[config.mk]
export PLATFORM = ihp-sg13g2
export DESIGN_NAME = spi_sclk_gen_flat
export DESIGN_NICKNAME = d
export VERILOG_FILES = /design/src/rtl/spi_sclk_gen_pkg.sv /design/src/rtl/spi_sclk_gen_if.sv /design/src/rtl/spi_half_period_cnt.sv /design/src/rtl/spi_sclk_gen.sv /design/src/flat_wrapper.sv
export SDC_FILE = /design/constraint.sdc
export NUM_CORES = 1
export LEC_CHECK = 0
export ABC_CLOCK_PERIOD_IN_PS = 2400
export BUFFER_PORTS_ARGS = -buffer_cell sg13g2_buf_2
export CORE_ASPECT_RATIO = 0.5
export CORE_UTILIZATION = 55
export CTS_CLUSTER_SIZE = 6
export DETAILED_ROUTE_END_ITERATION = 12
export GPL_TIMING_DRIVEN = 0
export PLACE_DENSITY = 0.76
export SKIP_CTS_REPAIR_TIMING = 1
export SLEW_MARGIN = 20
export SYNTH_ARGS = -nofsm -noshare
export SYNTH_HDL_FRONTEND = slang
export SYNTH_SLANG_ARGS = --single-unit
[constraint.sdc]
create_clock -name clk -period 2.4 [get_ports clk]
set_clock_uncertainty 0.2 [all_clocks]
set_input_delay 0.12 -clock clk [delete_from_list [all_inputs] [get_ports clk]]
set_output_delay 0.12 -clock clk [all_outputs]
set_load 0.03 [all_outputs]
[src/rtl/spi_sclk_gen_pkg.sv]
// Shared definitions for the SPI serial-clock generator: FSM states, SPI mode
// encodings and default field widths.
package spi_pkg;

    localparam int DEF_DIV_W  = 16;
    localparam int DEF_BITS_W = 6;

    typedef enum logic [2:0] {
        IDLE,
        SETUP,
        RUN,
        HOLD,
        DONE
    } spi_state_t;

    // Modes are encoded as {cpol, cpha}
    localparam logic [1:0] MODE0 = 2'b00;
    localparam logic [1:0] MODE1 = 2'b01;
    localparam logic [1:0] MODE2 = 2'b10;
    localparam logic [1:0] MODE3 = 2'b11;

endpackage

[src/rtl/spi_sclk_gen_if.sv]
// Control/status bundle between the bridge controller (master) and the SCLK
// generator (slave).
interface spi_sclk_gen_if #(
    parameter int DIV_W  = spi_pkg::DEF_DIV_W,
    parameter int BITS_W = spi_pkg::DEF_BITS_W
);

    logic [DIV_W-1:0]  div;
    logic              cpol;
    logic              cpha;
    logic [BITS_W-1:0] nbits;
    logic              start;
    logic              abort;
    logic              busy;
    logic              done;
    logic              sclk;
    logic              sample_en;
    logic              shift_en;

    modport master (
        output div, cpol, cpha, nbits, start, abort,
        input  busy, done, sclk, sample_en, shift_en
    );

    modport slave (
        input  div, cpol, cpha, nbits, start, abort,
        output busy, done, sclk, sample_en, shift_en
    );

endinterface

[src/rtl/spi_half_period_cnt.sv]
// Half-period counter: counts 0..h-1 while enabled and flags the wrap cycle.
// Kept generic so the I2C SCL generator can reuse it.
module spi_half_period_cnt #(
    parameter int DIV_W = 16
) (
    input  logic             clk,
    input  logic             rst_n,
    input  logic             clr,
    input  logic             en,
    input  logic [DIV_W-1:0] h,
    output logic             tick
);

    localparam logic [DIV_W-1:0] CNT_ONE = DIV_W'(1);

    logic [DIV_W-1:0] r_cnt;
    logic             w_at_end;

    assign w_at_end = (r_cnt == (h - CNT_ONE));
    assign tick     = en && !clr && w_at_end;

    always_ff @(posedge clk) begin
        if (!rst_n) begin
            r_cnt <= '0;
        end else if (clr) begin
            r_cnt <= '0;
        end else if (en) begin
            r_cnt <= w_at_end ? '0 : (r_cnt + CNT_ONE);
        end
    end

endmodule

[src/rtl/spi_sclk_gen.sv]
// SPI serial-clock generator: programmable half-period, all four CPOL/CPHA
// modes, bounded bursts, per-edge sample/shift strobes and start/busy/done.
module spi_sclk_gen
    import spi_pkg::*;
#(
    parameter int DIV_W  = DEF_DIV_W,
    parameter int BITS_W = DEF_BITS_W
) (
    input  logic          clk,
    input  logic          rst_n,
    spi_sclk_gen_if.slave bus
);

    localparam logic [DIV_W-1:0]  DIV_ONE  = DIV_W'(1);
    localparam logic [BITS_W-1:0] BITS_ONE = BITS_W'(1);
    localparam logic [BITS_W:0]   EDGE_ONE = (BITS_W + 1)'(1);

    spi_state_t        r_state;
    spi_state_t        w_next_state;
    logic [DIV_W-1:0]  r_div;
    logic              r_cpol;
    logic              r_cpha;
    logic [BITS_W-1:0] r_nbits;
    logic [BITS_W:0]   r_edge;
    logic [BITS_W:0]   w_next_edge;
    logic [BITS_W:0]   w_edge_inc;
    logic [BITS_W:0]   w_last_edge;
    logic              r_sclk;
    logic              w_next_sclk;
    logic              r_sample;
    logic              w_next_sample;
    logic              r_shift;
    logic              w_next_shift;
    logic              w_accept;
    logic              w_active;
    logic              w_tick;
    logic              w_leading;

    assign w_accept    = (r_state == IDLE) && bus.start;
    assign w_active    = (r_state == SETUP) || (r_state == RUN) || (r_state == HOLD);
    assign w_edge_inc  = r_edge + EDGE_ONE;
    assign w_last_edge = {r_nbits, 1'b0};
    assign w_leading   = w_edge_inc[0];

    spi_half_period_cnt #(
        .DIV_W (DIV_W)
    ) u_half_cnt (
        .clk   (clk),
        .rst_n (rst_n),
        .clr   (!w_active),
        .en    (w_active),
        .h     (r_div),
        .tick  (w_tick)
    );

    // Transfer parameters are frozen at start; zero divisor/length mean one.
    always_ff @(posedge clk) begin
        if (!rst_n) begin
            r_div   <= '0;
            r_nbits <= '0;
            r_cpol  <= 1'b0;
            r_cpha  <= 1'b0;
        end else if (w_accept) begin
            r_div   <= (bus.div == '0) ? DIV_ONE : bus.div;
            r_nbits <= (bus.nbits == '0) ? BITS_ONE : bus.nbits;
            r_cpol  <= bus.cpol;
            r_cpha  <= bus.cpha;
        end
    end

    always_comb begin
        w_next_state  = r_state;
        w_next_edge   = r_edge;
        w_next_sclk   = r_sclk;
        w_next_sample = 1'b0;
        w_next_shift  = 1'b0;

        case (r_state)
            IDLE: begin
                w_next_sclk = bus.cpol;
                w_next_edge = '0;
                if (bus.start) begin
                    w_next_state = SETUP;
                end
            end
            SETUP: begin
                w_next_sclk = r_cpol;
                if (w_tick) begin
                    w_next_state = RUN;
                end
            end
            RUN: begin
                if (w_tick) begin
                    w_next_sclk   = ~r_sclk;
                    w_next_edge   = w_edge_inc;
                    // Leading edges sample in cpha=0 and shift in cpha=1
                    w_next_sample = w_leading ^ r_cpha;
                    w_next_shift  = ~(w_leading ^ r_cpha);
                    if (w_edge_inc == w_last_edge) begin
                        w_next_state = HOLD;
                    end
                end
            end
            HOLD: begin
                w_next_sclk = r_cpol;
                if (w_tick) begin
                    w_next_state = DONE;
                end
            end
            DONE: begin
                w_next_sclk  = r_cpol;
                w_next_edge  = '0;
                w_next_state = IDLE;
            end
            default: begin
                w_next_state = IDLE;
                w_next_edge  = '0;
            end
        endcase

        if (bus.abort && (r_state != IDLE)) begin
            w_next_state  = IDLE;
            w_next_edge   = '0;
            w_next_sclk   = r_cpol;
            w_next_sample = 1'b0;
            w_next_shift  = 1'b0;
        end
    end

    always_ff @(posedge clk) begin
        if (!rst_n) begin
            r_state  <= IDLE;
            r_edge   <= '0;
            r_sclk   <= 1'b0;
            r_sample <= 1'b0;
            r_shift  <= 1'b0;
        end else begin
            r_state  <= w_next_state;
            r_edge   <= w_next_edge;
            r_sclk   <= w_next_sclk;
            r_sample <= w_next_sample;
            r_shift  <= w_next_shift;
        end
    end

    assign bus.busy      = w_active;
    assign bus.done      = (r_state == DONE);
    assign bus.sclk      = r_sclk;
    assign bus.sample_en = r_sample;
    assign bus.shift_en  = r_shift;

endmodule

[src/flat_wrapper.sv]
// flat-port wrapper written by rule: the top's interface ports become plain ports
module spi_sclk_gen_flat import spi_pkg::*;
#(
    parameter int DIV_W  = DEF_DIV_W,
    parameter int BITS_W = DEF_BITS_W
)
  (clk, rst_n, bus_div, bus_cpol, bus_cpha, bus_nbits, bus_start, bus_abort, bus_busy, bus_done, bus_sclk, bus_sample_en, bus_shift_en);
  spi_sclk_gen_if #(.DIV_W(DIV_W), .BITS_W(BITS_W)) bus_i ();
  input  logic clk;
  input  logic rst_n;
  input wire logic [$bits(bus_i.div)-1:0] bus_div;
  input wire logic [$bits(bus_i.cpol)-1:0] bus_cpol;
  input wire logic [$bits(bus_i.cpha)-1:0] bus_cpha;
  input wire logic [$bits(bus_i.nbits)-1:0] bus_nbits;
  input wire logic [$bits(bus_i.start)-1:0] bus_start;
  input wire logic [$bits(bus_i.abort)-1:0] bus_abort;
  output wire logic [$bits(bus_i.busy)-1:0] bus_busy;
  output wire logic [$bits(bus_i.done)-1:0] bus_done;
  output wire logic [$bits(bus_i.sclk)-1:0] bus_sclk;
  output wire logic [$bits(bus_i.sample_en)-1:0] bus_sample_en;
  output wire logic [$bits(bus_i.shift_en)-1:0] bus_shift_en;
  assign bus_i.div = bus_div;
  assign bus_i.cpol = bus_cpol;
  assign bus_i.cpha = bus_cpha;
  assign bus_i.nbits = bus_nbits;
  assign bus_i.start = bus_start;
  assign bus_i.abort = bus_abort;
  assign bus_busy = bus_i.busy;
  assign bus_done = bus_i.done;
  assign bus_sclk = bus_i.sclk;
  assign bus_sample_en = bus_i.sample_en;
  assign bus_shift_en = bus_i.shift_en;
  spi_sclk_gen #(.DIV_W(DIV_W), .BITS_W(BITS_W)) u_core (.clk(clk), .rst_n(rst_n), .bus(bus_i));
endmodule
==> results of run 1 <==
registers in the layout (all words and copies together) (netlist names), 3 cells and up:
name	cells
u_core.r_state	3
u_core.u_half_cnt.r_cnt	16
u_core.r_div	16
u_core.r_nbits	6
u_core.r_edge	7
final cells by class:
class                   count  area, um^2
inverters                  10       54.43
clock inverters             3       16.33
multi-input cells         311        3141
flip-flops and latches     53        2596
repair buffers             73       798.3
clock buffers               9       212.3
fillers                   521        3166
tie cells                  53       384.7
plain buffers              20       179.6
per-stage QoR:
stage	hold slack [ps]	setup slack [ps]	total power, W	utilization (%)
final	15.95	194.3	0.002083	69.99
after global routing	9.061	37.04	0.002169	69.99
after CTS	-86.39	139.6	0.002064	66.20
after detailed placement	101.0	152.3	0.001572	64.04
after global placement	99.00	320.0	0.001557	63.00
after floorplan	6.538	660.0	0.001485	-
path summary, 6_finish.rpt:
path | end | slack [ps] | cells after the start
setup / recovery | u_core.r_div[7]$_SDFFE_PN0P_ | 190 | 12
hold / removal | u_core.r_cpha$_SDFFE_PN0P_ | 20 | 3
setup reg to reg | u_core.r_div[7]$_SDFFE_PN0P_ | 190 | 12
hold reg to reg | u_core.r_nbits[4]$_SDFFE_PN0P_ | 110 | 2
critical path, stage by stage, from the launching register on:
cell and delay (ps):
dfrbpq_1 170, buf_2 70, buf_1 150, and4_1 250
nand3_1 180, xnor2_1 140, o21ai_1 150, and3_1 150
buf_2 120, buf_2 110, buf_1 170, nand2_1 110
a21oi_1 90
routing by layer:
layer | share of wire, % | routed length (um)
Metal5 | 0 | 0
Metal4 | 6.3 | 701
Metal3 | 41 | 4592
Metal2 | 52 | 5822
placed cells by master, fill, tap and decap left out, types with 14 or more instances in the layout:
master	instances
nand2_1	59
dfrbpq_1	53
tiehi	53
buf_2	39
a21oi_1	35
nor2_1	31
buf_1	29
dlygate4sd3_1	23
xnor2_1	22
nor3_1	20
nand3_1	20
nor2b_1	15
xor2_1	14
kinds of logic after synthesis:
logic type | Yosys count | share of synthesized area [%]
mux | 7 | 2.124
flops | 53 | 43.43
compound gates | 65 | 11.01
xor+xnor | 36 | 8.741
buf+inv | 30 | 3.915
other cells | 1 | 0.1214
simple gates | 203 | 30.65
power breakdown:
part | internal, W | switching [W]
clock network | 0.000280 | 0.000209
registers | 0.00125 | 0.0000285
logic | 0.000143 | 0.000174
total | 0.00167 | 0.000412
==> summary.txt, run 1 <==
status - complete, no violations
Avg Cell Area, Syn - 15.14 um^2
drt first-iter violations - 230
pins over their fanout limit - 0
kind of critical path - reg2reg
Avg Vias per Cell - 5.868
Hold Startpoint - bus_cpha
setup TNS - 0 ps
Distinct cells, synth - 32
Synth area leader - dfrbpq_1
Ant. Diodes - 0
slew margin rel. - 86.33%
Synth Instances - 395
drt drc - 0
IO Port Bufs - 32
worst skew pair latency - 180 ps
share of layout cells above drive strength 1 - 9.962%
worst hold path type - in2reg
Final Hold Viols - 0
num tapcells - 0
synthesized cell area - 5978 um^2
WL final - 11120 um
Final period util - 91.91%
placed cell count - 494
cell area after layout - 7383 um^2
Synth area leaders - dfrbpq_1, nand2_1, xnor2_1, a21oi_1, nor2_1
CTS tree - done
root buf cell - buf_8
Final nets - 559
Final Max Slew Viols - 0
largest net degree at the start of global routing - 9
Post-Layout Cell Count - 532
initial antenna violation count - 0
setup repair after global routing missed its margin - false
clk sink count - 53
Row Count - 19
die height - 108.7 um
Main synth FF type - dfrbpq_1
final setup violation count - 0
worst path required time - 2240 ps
Leak - 234.1 nW
Die W - 182.4 um
CTS Buffer Depth - 2
core area - 10550 um^2
Die ar. - 19840 um^2
Synth top area share - 43.43%
GR Util Metal3 - 11.52%
Max-cap violations - 0
Metal2 track demand over resource - 18.13%
sequential element share of the synthesized area - 43.43%
Area Overhead vs Synth - 23.49%
H-Tree Depth - 3
post-detailed-route count of antenna-violating nets - 0
vias in the first global route - 2931
grt ovf - 0
Setup crit start kind - flip-flop
Post-DP Area - 6755 um^2
crit path from - u_core.r_edge[2]$_SDFFE_PP0P_
leading cell types by count after synthesis - nand2_1, dfrbpq_1, a21oi_1, nor2_1, xnor2_1
crit-path max FO - 8
achievable frequency - 0.4534 GHz
r2r startpoint - u_core.r_edge[2]$_SDFFE_PP0P_
# IOs - 33
Yosys warning count - 1
Initial Utilization - 56.67%
DR WL/cell - 20.89 um
Pre-Repair DR Iteration Count - 4
VDD IR max - 10.04 mV
flop and latch count out of synthesis - 53
vias - 3122
Final min period - 2206 ps
top-count cell post-synth - nand2_1
CP Capture Type - flip-flop
CTS Buf Count - 9
GRT Util Overall - 7.225%
Worst Tran Pin Value - 342.9 ps
CP arrival - 2050 ps
HPWL after detailed placement - 8111 um
first-pass GRT wire length - 17100 um
grt peak-use layer - Metal2
Worst-path clk slew - 30 ps
Metal4 Track Usage GR - 0%
pwr/cell area - 282.1 nW/um^2
GPL Wtd Cong - 0.4526
(Power assumes the default switching activity.)
==> run 2, diff against run 1 <==
CORE_ASPECT_RATIO = 0.6   (was 0.5)
==> run 2 against run 1 <==
Effect of this change:
- sequential power about the same
- power down 6.5%
- clock power shrank 29%
- global-route usage is 1.1 points higher
- wire length grew 9.9%
- setup slack got worse by 100 ps
- sequential cell count unchanged
- first-iteration DRC count down 26%
- utilization rose by 2.6 points
- critical path depth shrank 1
- worst hold slack better by 72 ps
- largest power group unchanged
- highest routed layer is now Metal5
==> summary.txt, run 2 (synthesis results as in run 1) <==
status - complete, no violations
final setup violation count - 0
DR WL/cell - 22.87 um
r2r startpoint - u_core.r_edge[2]$_SDFFE_PP0P_
VDD IR max - 4.005 mV
Final Hold Viols - 0
Flop pwr share - 65.1%
Die ar. - 19630 um^2
achievable frequency - 0.4337 GHz
Area Overhead vs Synth - 22.85%
GRT Util Overall - 8.286%
CP Capture Type - flip-flop
Setup crit start kind - flip-flop
WL final - 12210 um
clk sink count - 53
clock network fraction of total power - 17.8%
Ant. Diodes - 0
die height - 115.8 um
Post-Layout Cell Count - 534
Final WS setup - 94.32 ps
CTS Buf Count - 9
CP max stage delay - 370 ps
# IOs - 33
Place WS - 95.14 ps
Final Max Slew Viols - 0
most frequent CP cell - buf_2
CP arrival - 2230 ps
Slowest cell on crit path - dlygate4sd3_1
crit-path max FO - 8
worst skew pair latency - 240 ps
share of layout cells above drive strength 1 - 10.11%
worst path cell trace - buf_2 > buf_1 > and4_1 > nand3_1 > xnor2_1 > o21ai_1 > and3_1 > buf_2 > nand2_1 > a21oi_1 > dlygate4sd3_1
Pre-Repair DR Iteration Count - 4
Avg Vias per Cell - 5.787
fin util - 72.54%
power consumption - 0.001947 W
Die W - 169.6 um
CTS tree - done
initial antenna violation count - 0
slew margin rel. - 83.71%
drt first-iter violations - 170
drt drc - 0
largest net degree at the start of global routing - 9
worst path required time - 2320 ps
Sw Ratio - 21.41%
HPWL after detailed placement - 9293 um
vias in the first global route - 3049
placed cell count - 494
grt ovf - 0
most common cell after layout, fill and taps aside - nand2_1
GPL Wtd Cong - 0.5115
Sw Pwr - 0.0004169 W
CTS Buffer Depth - 2
core area - 10120 um^2
most frequent cells in the layout - nand2_1, dfrbpq_1, tiehi
setup TNS - 0 ps
post-detailed-route count of antenna-violating nets - 0
Logic pwr share - 17.1%
Largest regs - u_core.r_div x16, u_core.u_half_cnt.r_cnt x16, u_core.r_edge x7
P_int - 0.001530 W
root buf cell - buf_4
IO Port Bufs - 32
Max-cap violations - 0
first-pass GRT wire length - 18570 um
Final period util - 96.07%
Leak - 212.3 nW
num tapcells - 0
Initial Utilization - 59.05%
kind of critical path - reg2reg
Row Count - 20
vias - 3090
Hold Startpoint - bus_abort
worst hold path type - in2reg
Worst-path clk slew - 50 ps
Worst Tran Pin Value - 408.3 ps
Final nets - 561
crit path from - u_core.r_edge[2]$_SDFFE_PP0P_
H-Tree Depth - 3
Final min period - 2306 ps
pins over their fanout limit - 0
pwr/cell area - 265.2 nW/um^2
run 2: changes by cell type in the layout (fill, tap and decap cells not counted), sizes merged:
cell,previous run,this run
dlygate4sd3,23,26
buf,79,78
run 2: worst max-delay path: cells and delay by family, from the launching register on:
kind	cells	cell delay, ps
buffers and inverters	4	720
and+or+nand+nor	4	690
AOI/OAI and AO/OA	2	230
DFF	1	180
xor gates and xnor gates	1	160
run 2: layer usage:
layer / wire, um / GRT usage (%) / vias up
Metal1: - / - / 1635
Metal2: 5610 / 17.73 / 1380
Metal3: 6148 / 15.49 / 69
Metal4: 398 / 0.04558 / 6
Metal5: 53 / 0 / -
run 2: final timing paths:
check / cells after the start / endpoint / slack, ps
max: 11 / u_core.r_div[15]$_SDFFE_PN0P_ / 90
min: 5 / u_core.bus.sclk$_SDFFE_PN0P_ / 90
max reg2reg: 11 / u_core.r_div[15]$_SDFFE_PN0P_ / 90
min reg2reg: 2 / u_core.r_nbits[5]$_SDFFE_PN0P_ / 110
run 2: layout make-up:
class | instances | area [um^2]
Sequential cell | 53 | 2596
Clock buffer | 9 | 130.6
Timing Repair Buffer | 75 | 841.9
Buffer | 20 | 179.6
Inverter | 10 | 54.43
Multi-Input combinational cell | 311 | 3141
Fill cell | 469 | 2780
Tie cell | 53 | 384.7
Clock inverter | 3 | 16.33
run 2: per-stage QoR:
stage / area [um^2] / hold slack, ps
after floorplan: 6356 / 6.538
after global placement: 6646 / 98.10
after detailed placement: 6755 / 97.39
after CTS: 6902 / -166.6
after global routing: 7345 / 73.93
final: 7345 / 87.50
run 2: power groups by stage:
| stage | registers [W] | clock network, W | logic, W |
|---|---|---|---|
| after floorplan | 0.00128 | 0 | 0.000206 |
| after global placement | 0.00128 | 0 | 0.000276 |
| after detailed placement | 0.00129 | 0 | 0.000297 |
| after CTS | 0.00127 | 0.000356 | 0.000298 |
| after global routing | 0.00127 | 0.000390 | 0.000367 |
| final | 0.00127 | 0.000348 | 0.000333 |
==> run 3, diff against run 2 <==
PLACE_DENSITY = default   (was 0.76)
PLACE_DENSITY_LB_ADDON = 0.1   (was default)
==> run 3 against run 2 <==
Effect of this change:
- sequential share of layout area increased by 0.052 points
- maximum frequency increased by 2.2%
- register-to-register slack improved by 50 ps
- critical endpoint is now u_core.r_nbits[2]$_SDFFE_PN0P_
==> summary.txt, run 3 (synthesis results as in run 1) <==
largest net degree at the start of global routing - 9
Pre-Repair DR Iteration Count - 4
vias in the first global route - 3068
r2r startpoint - u_core.r_edge[0]$_SDFFE_PP0P_
Ant. Diodes - 0
# IOs - 33
GPL Wtd Cong - 0.5203
vias - 3189
final setup violation count - 0
pwr/cell area - 265.6 nW/um^2
initial antenna violation count - 0
placed cell count - 494
WL final - 12420 um
crit-path max FO - 8
Final nets - 561
share of layout cells above drive strength 1 - 9.925%
Area Overhead vs Synth - 22.67%
CP max stage delay - 220 ps
slew margin rel. - 83.89%
H-Tree Depth - 3
Slowest cell on crit path - nand4_1
Worst Tran Pin Value - 403.9 ps
VDD IR max - 4.599 mV
setup repair after global routing missed its margin - false
CP Capture Type - flip-flop
Fill cells - 470
first-pass GRT wire length - 18890 um
core area - 10120 um^2
setup TNS - 0 ps
die height - 115.8 um
most frequent cells in the layout - nand2_1, dfrbpq_1, tiehi
power consumption - 0.001948 W
CTS tree - done
Post-Layout Cell Count - 534
drt drc - 0
Die ar. - 19630 um^2
IO Port Bufs - 32
Sw Ratio - 21.48%
grt ovf - 0
DR WL/cell - 23.25 um
drt first-iter violations - 258
clock network fraction of total power - 17.6%
GRT Util Overall - 8.361%
most common cell after layout, fill and taps aside - nand2_1
Final Max Slew Viols - 0
Hold Startpoint - bus_abort
Logic pwr share - 17.3%
CP arrival - 2160 ps
worst skew pair latency - 240 ps
num tapcells - 0
pins over their fanout limit - 0
Setup crit start kind - flip-flop
kind of cell adding the most delay to the critical path - buffers and inverters
cell area after layout - 7334 um^2
Initial Utilization - 59.05%
kind of critical path - reg2reg
status - complete, no violations
Max-cap violations - 0
CTS Buffer Depth - 2
Largest regs - u_core.r_div x16, u_core.u_half_cnt.r_cnt x16, u_core.r_edge x7
worst path required time - 2310 ps
P_int - 0.001529 W
HPWL after detailed placement - 9402 um
worst hold path type - in2reg
CTS Buf Count - 9
Leak - 213.9 nW
Buf/Inv on CP - 5
clk sink count - 53
Final min period - 2256 ps
Row Count - 20
root buf cell - buf_4
Die W - 169.6 um
crit path from - u_core.r_edge[0]$_SDFFE_PP0P_
Flop pwr share - 65.1%
Worst-path clk slew - 50 ps
achievable frequency - 0.4432 GHz
Avg Vias per Cell - 5.972
Final period util - 94.01%
most frequent CP cell - buf_1
post-detailed-route count of antenna-violating nets - 0
worst path cell trace - buf_1 > buf_1 > nand4_1 > nand3b_1 > nand4_1 > a22oi_1 > and3_1 > buf_2 > buf_2 > buf_1 > nand2_1 > a21oi_1
Sw Pwr - 0.0004184 W
Final Hold Viols - 0
Post-DP Area - 6755 um^2
[run 3: cell types whose count changed in the layout (fill, tap and decap cells not counted)]
cell           delta
buf_1             +2
buf_2             -1
dlygate4sd3_1     -1
[run 3: worst register-to-register path: cells and delay by family, from the launching register on]
family          cells  stage delay [ps]
simple gates        5              700
compound gates      2              310
buf+inv             5              720
flops               1              200
[run 3: worst paths after layout]
| kind | cells after the start | to | slack, ps |
|---|---|---|---|
| worst max-delay path | 12 | u_core.r_nbits[2]$_SDFFE_PN0P_ | 140 |
| worst min-delay path | 5 | u_core.bus.sclk$_SDFFE_PN0P_ | 80 |
| worst max register to register | 12 | u_core.r_nbits[2]$_SDFFE_PN0P_ | 140 |
| worst min register to register | 2 | u_core.r_nbits[5]$_SDFFE_PN0P_ | 110 |
[run 3: power groups by stage]
stage | combinational (W) | sequential (W) | clock (W)
2_1_floorplan | 0.000206 | 0.00128 | 0
3_3_place_gp | 0.000276 | 0.00128 | 0
3_5_place_dp | 0.000299 | 0.00129 | 0
4_1_cts | 0.000301 | 0.00127 | 0.000349
5_1_grt | 0.000369 | 0.00127 | 0.000379
6_report | 0.000336 | 0.00127 | 0.000344
[run 3: area by class of cell]
cell class | count | area, um^2 | share of cell area (%)
Inverter | 10 | 54.43 | 0.7422
Clock inverter | 3 | 16.33 | 0.2227
Buffer | 20 | 179.6 | 2.449
Timing Repair Buffer | 75 | 831.0 | 11.33
Tie cell | 53 | 384.7 | 5.245
Sequential cell | 53 | 2596 | 35.40
Multi-Input combinational cell | 311 | 3141 | 42.83
Clock buffer | 9 | 130.6 | 1.781
[run 3: metrics by stage]
stage	hold slack (ps)	setup slack (ps)	utilization, %
global placement	97.11	284.0	65.65
finish	80.22	143.7	72.44
floorplan	6.538	660.0	-
detailed placement	99.98	71.29	66.72
global route	87.50	6.918	72.44
CTS	-156.5	54.44	68.17
[run 3: layer usage]
layer / vias to the layer above / wire (um) / global-route usage [%]
Metal1: 1643 / - / -
Metal2: 1391 / 5717 / 17.46
Metal3: 145 / 6123 / 15.77
Metal4: 10 / 515 / 0.1595
Metal5: - / 61 / 0.1086
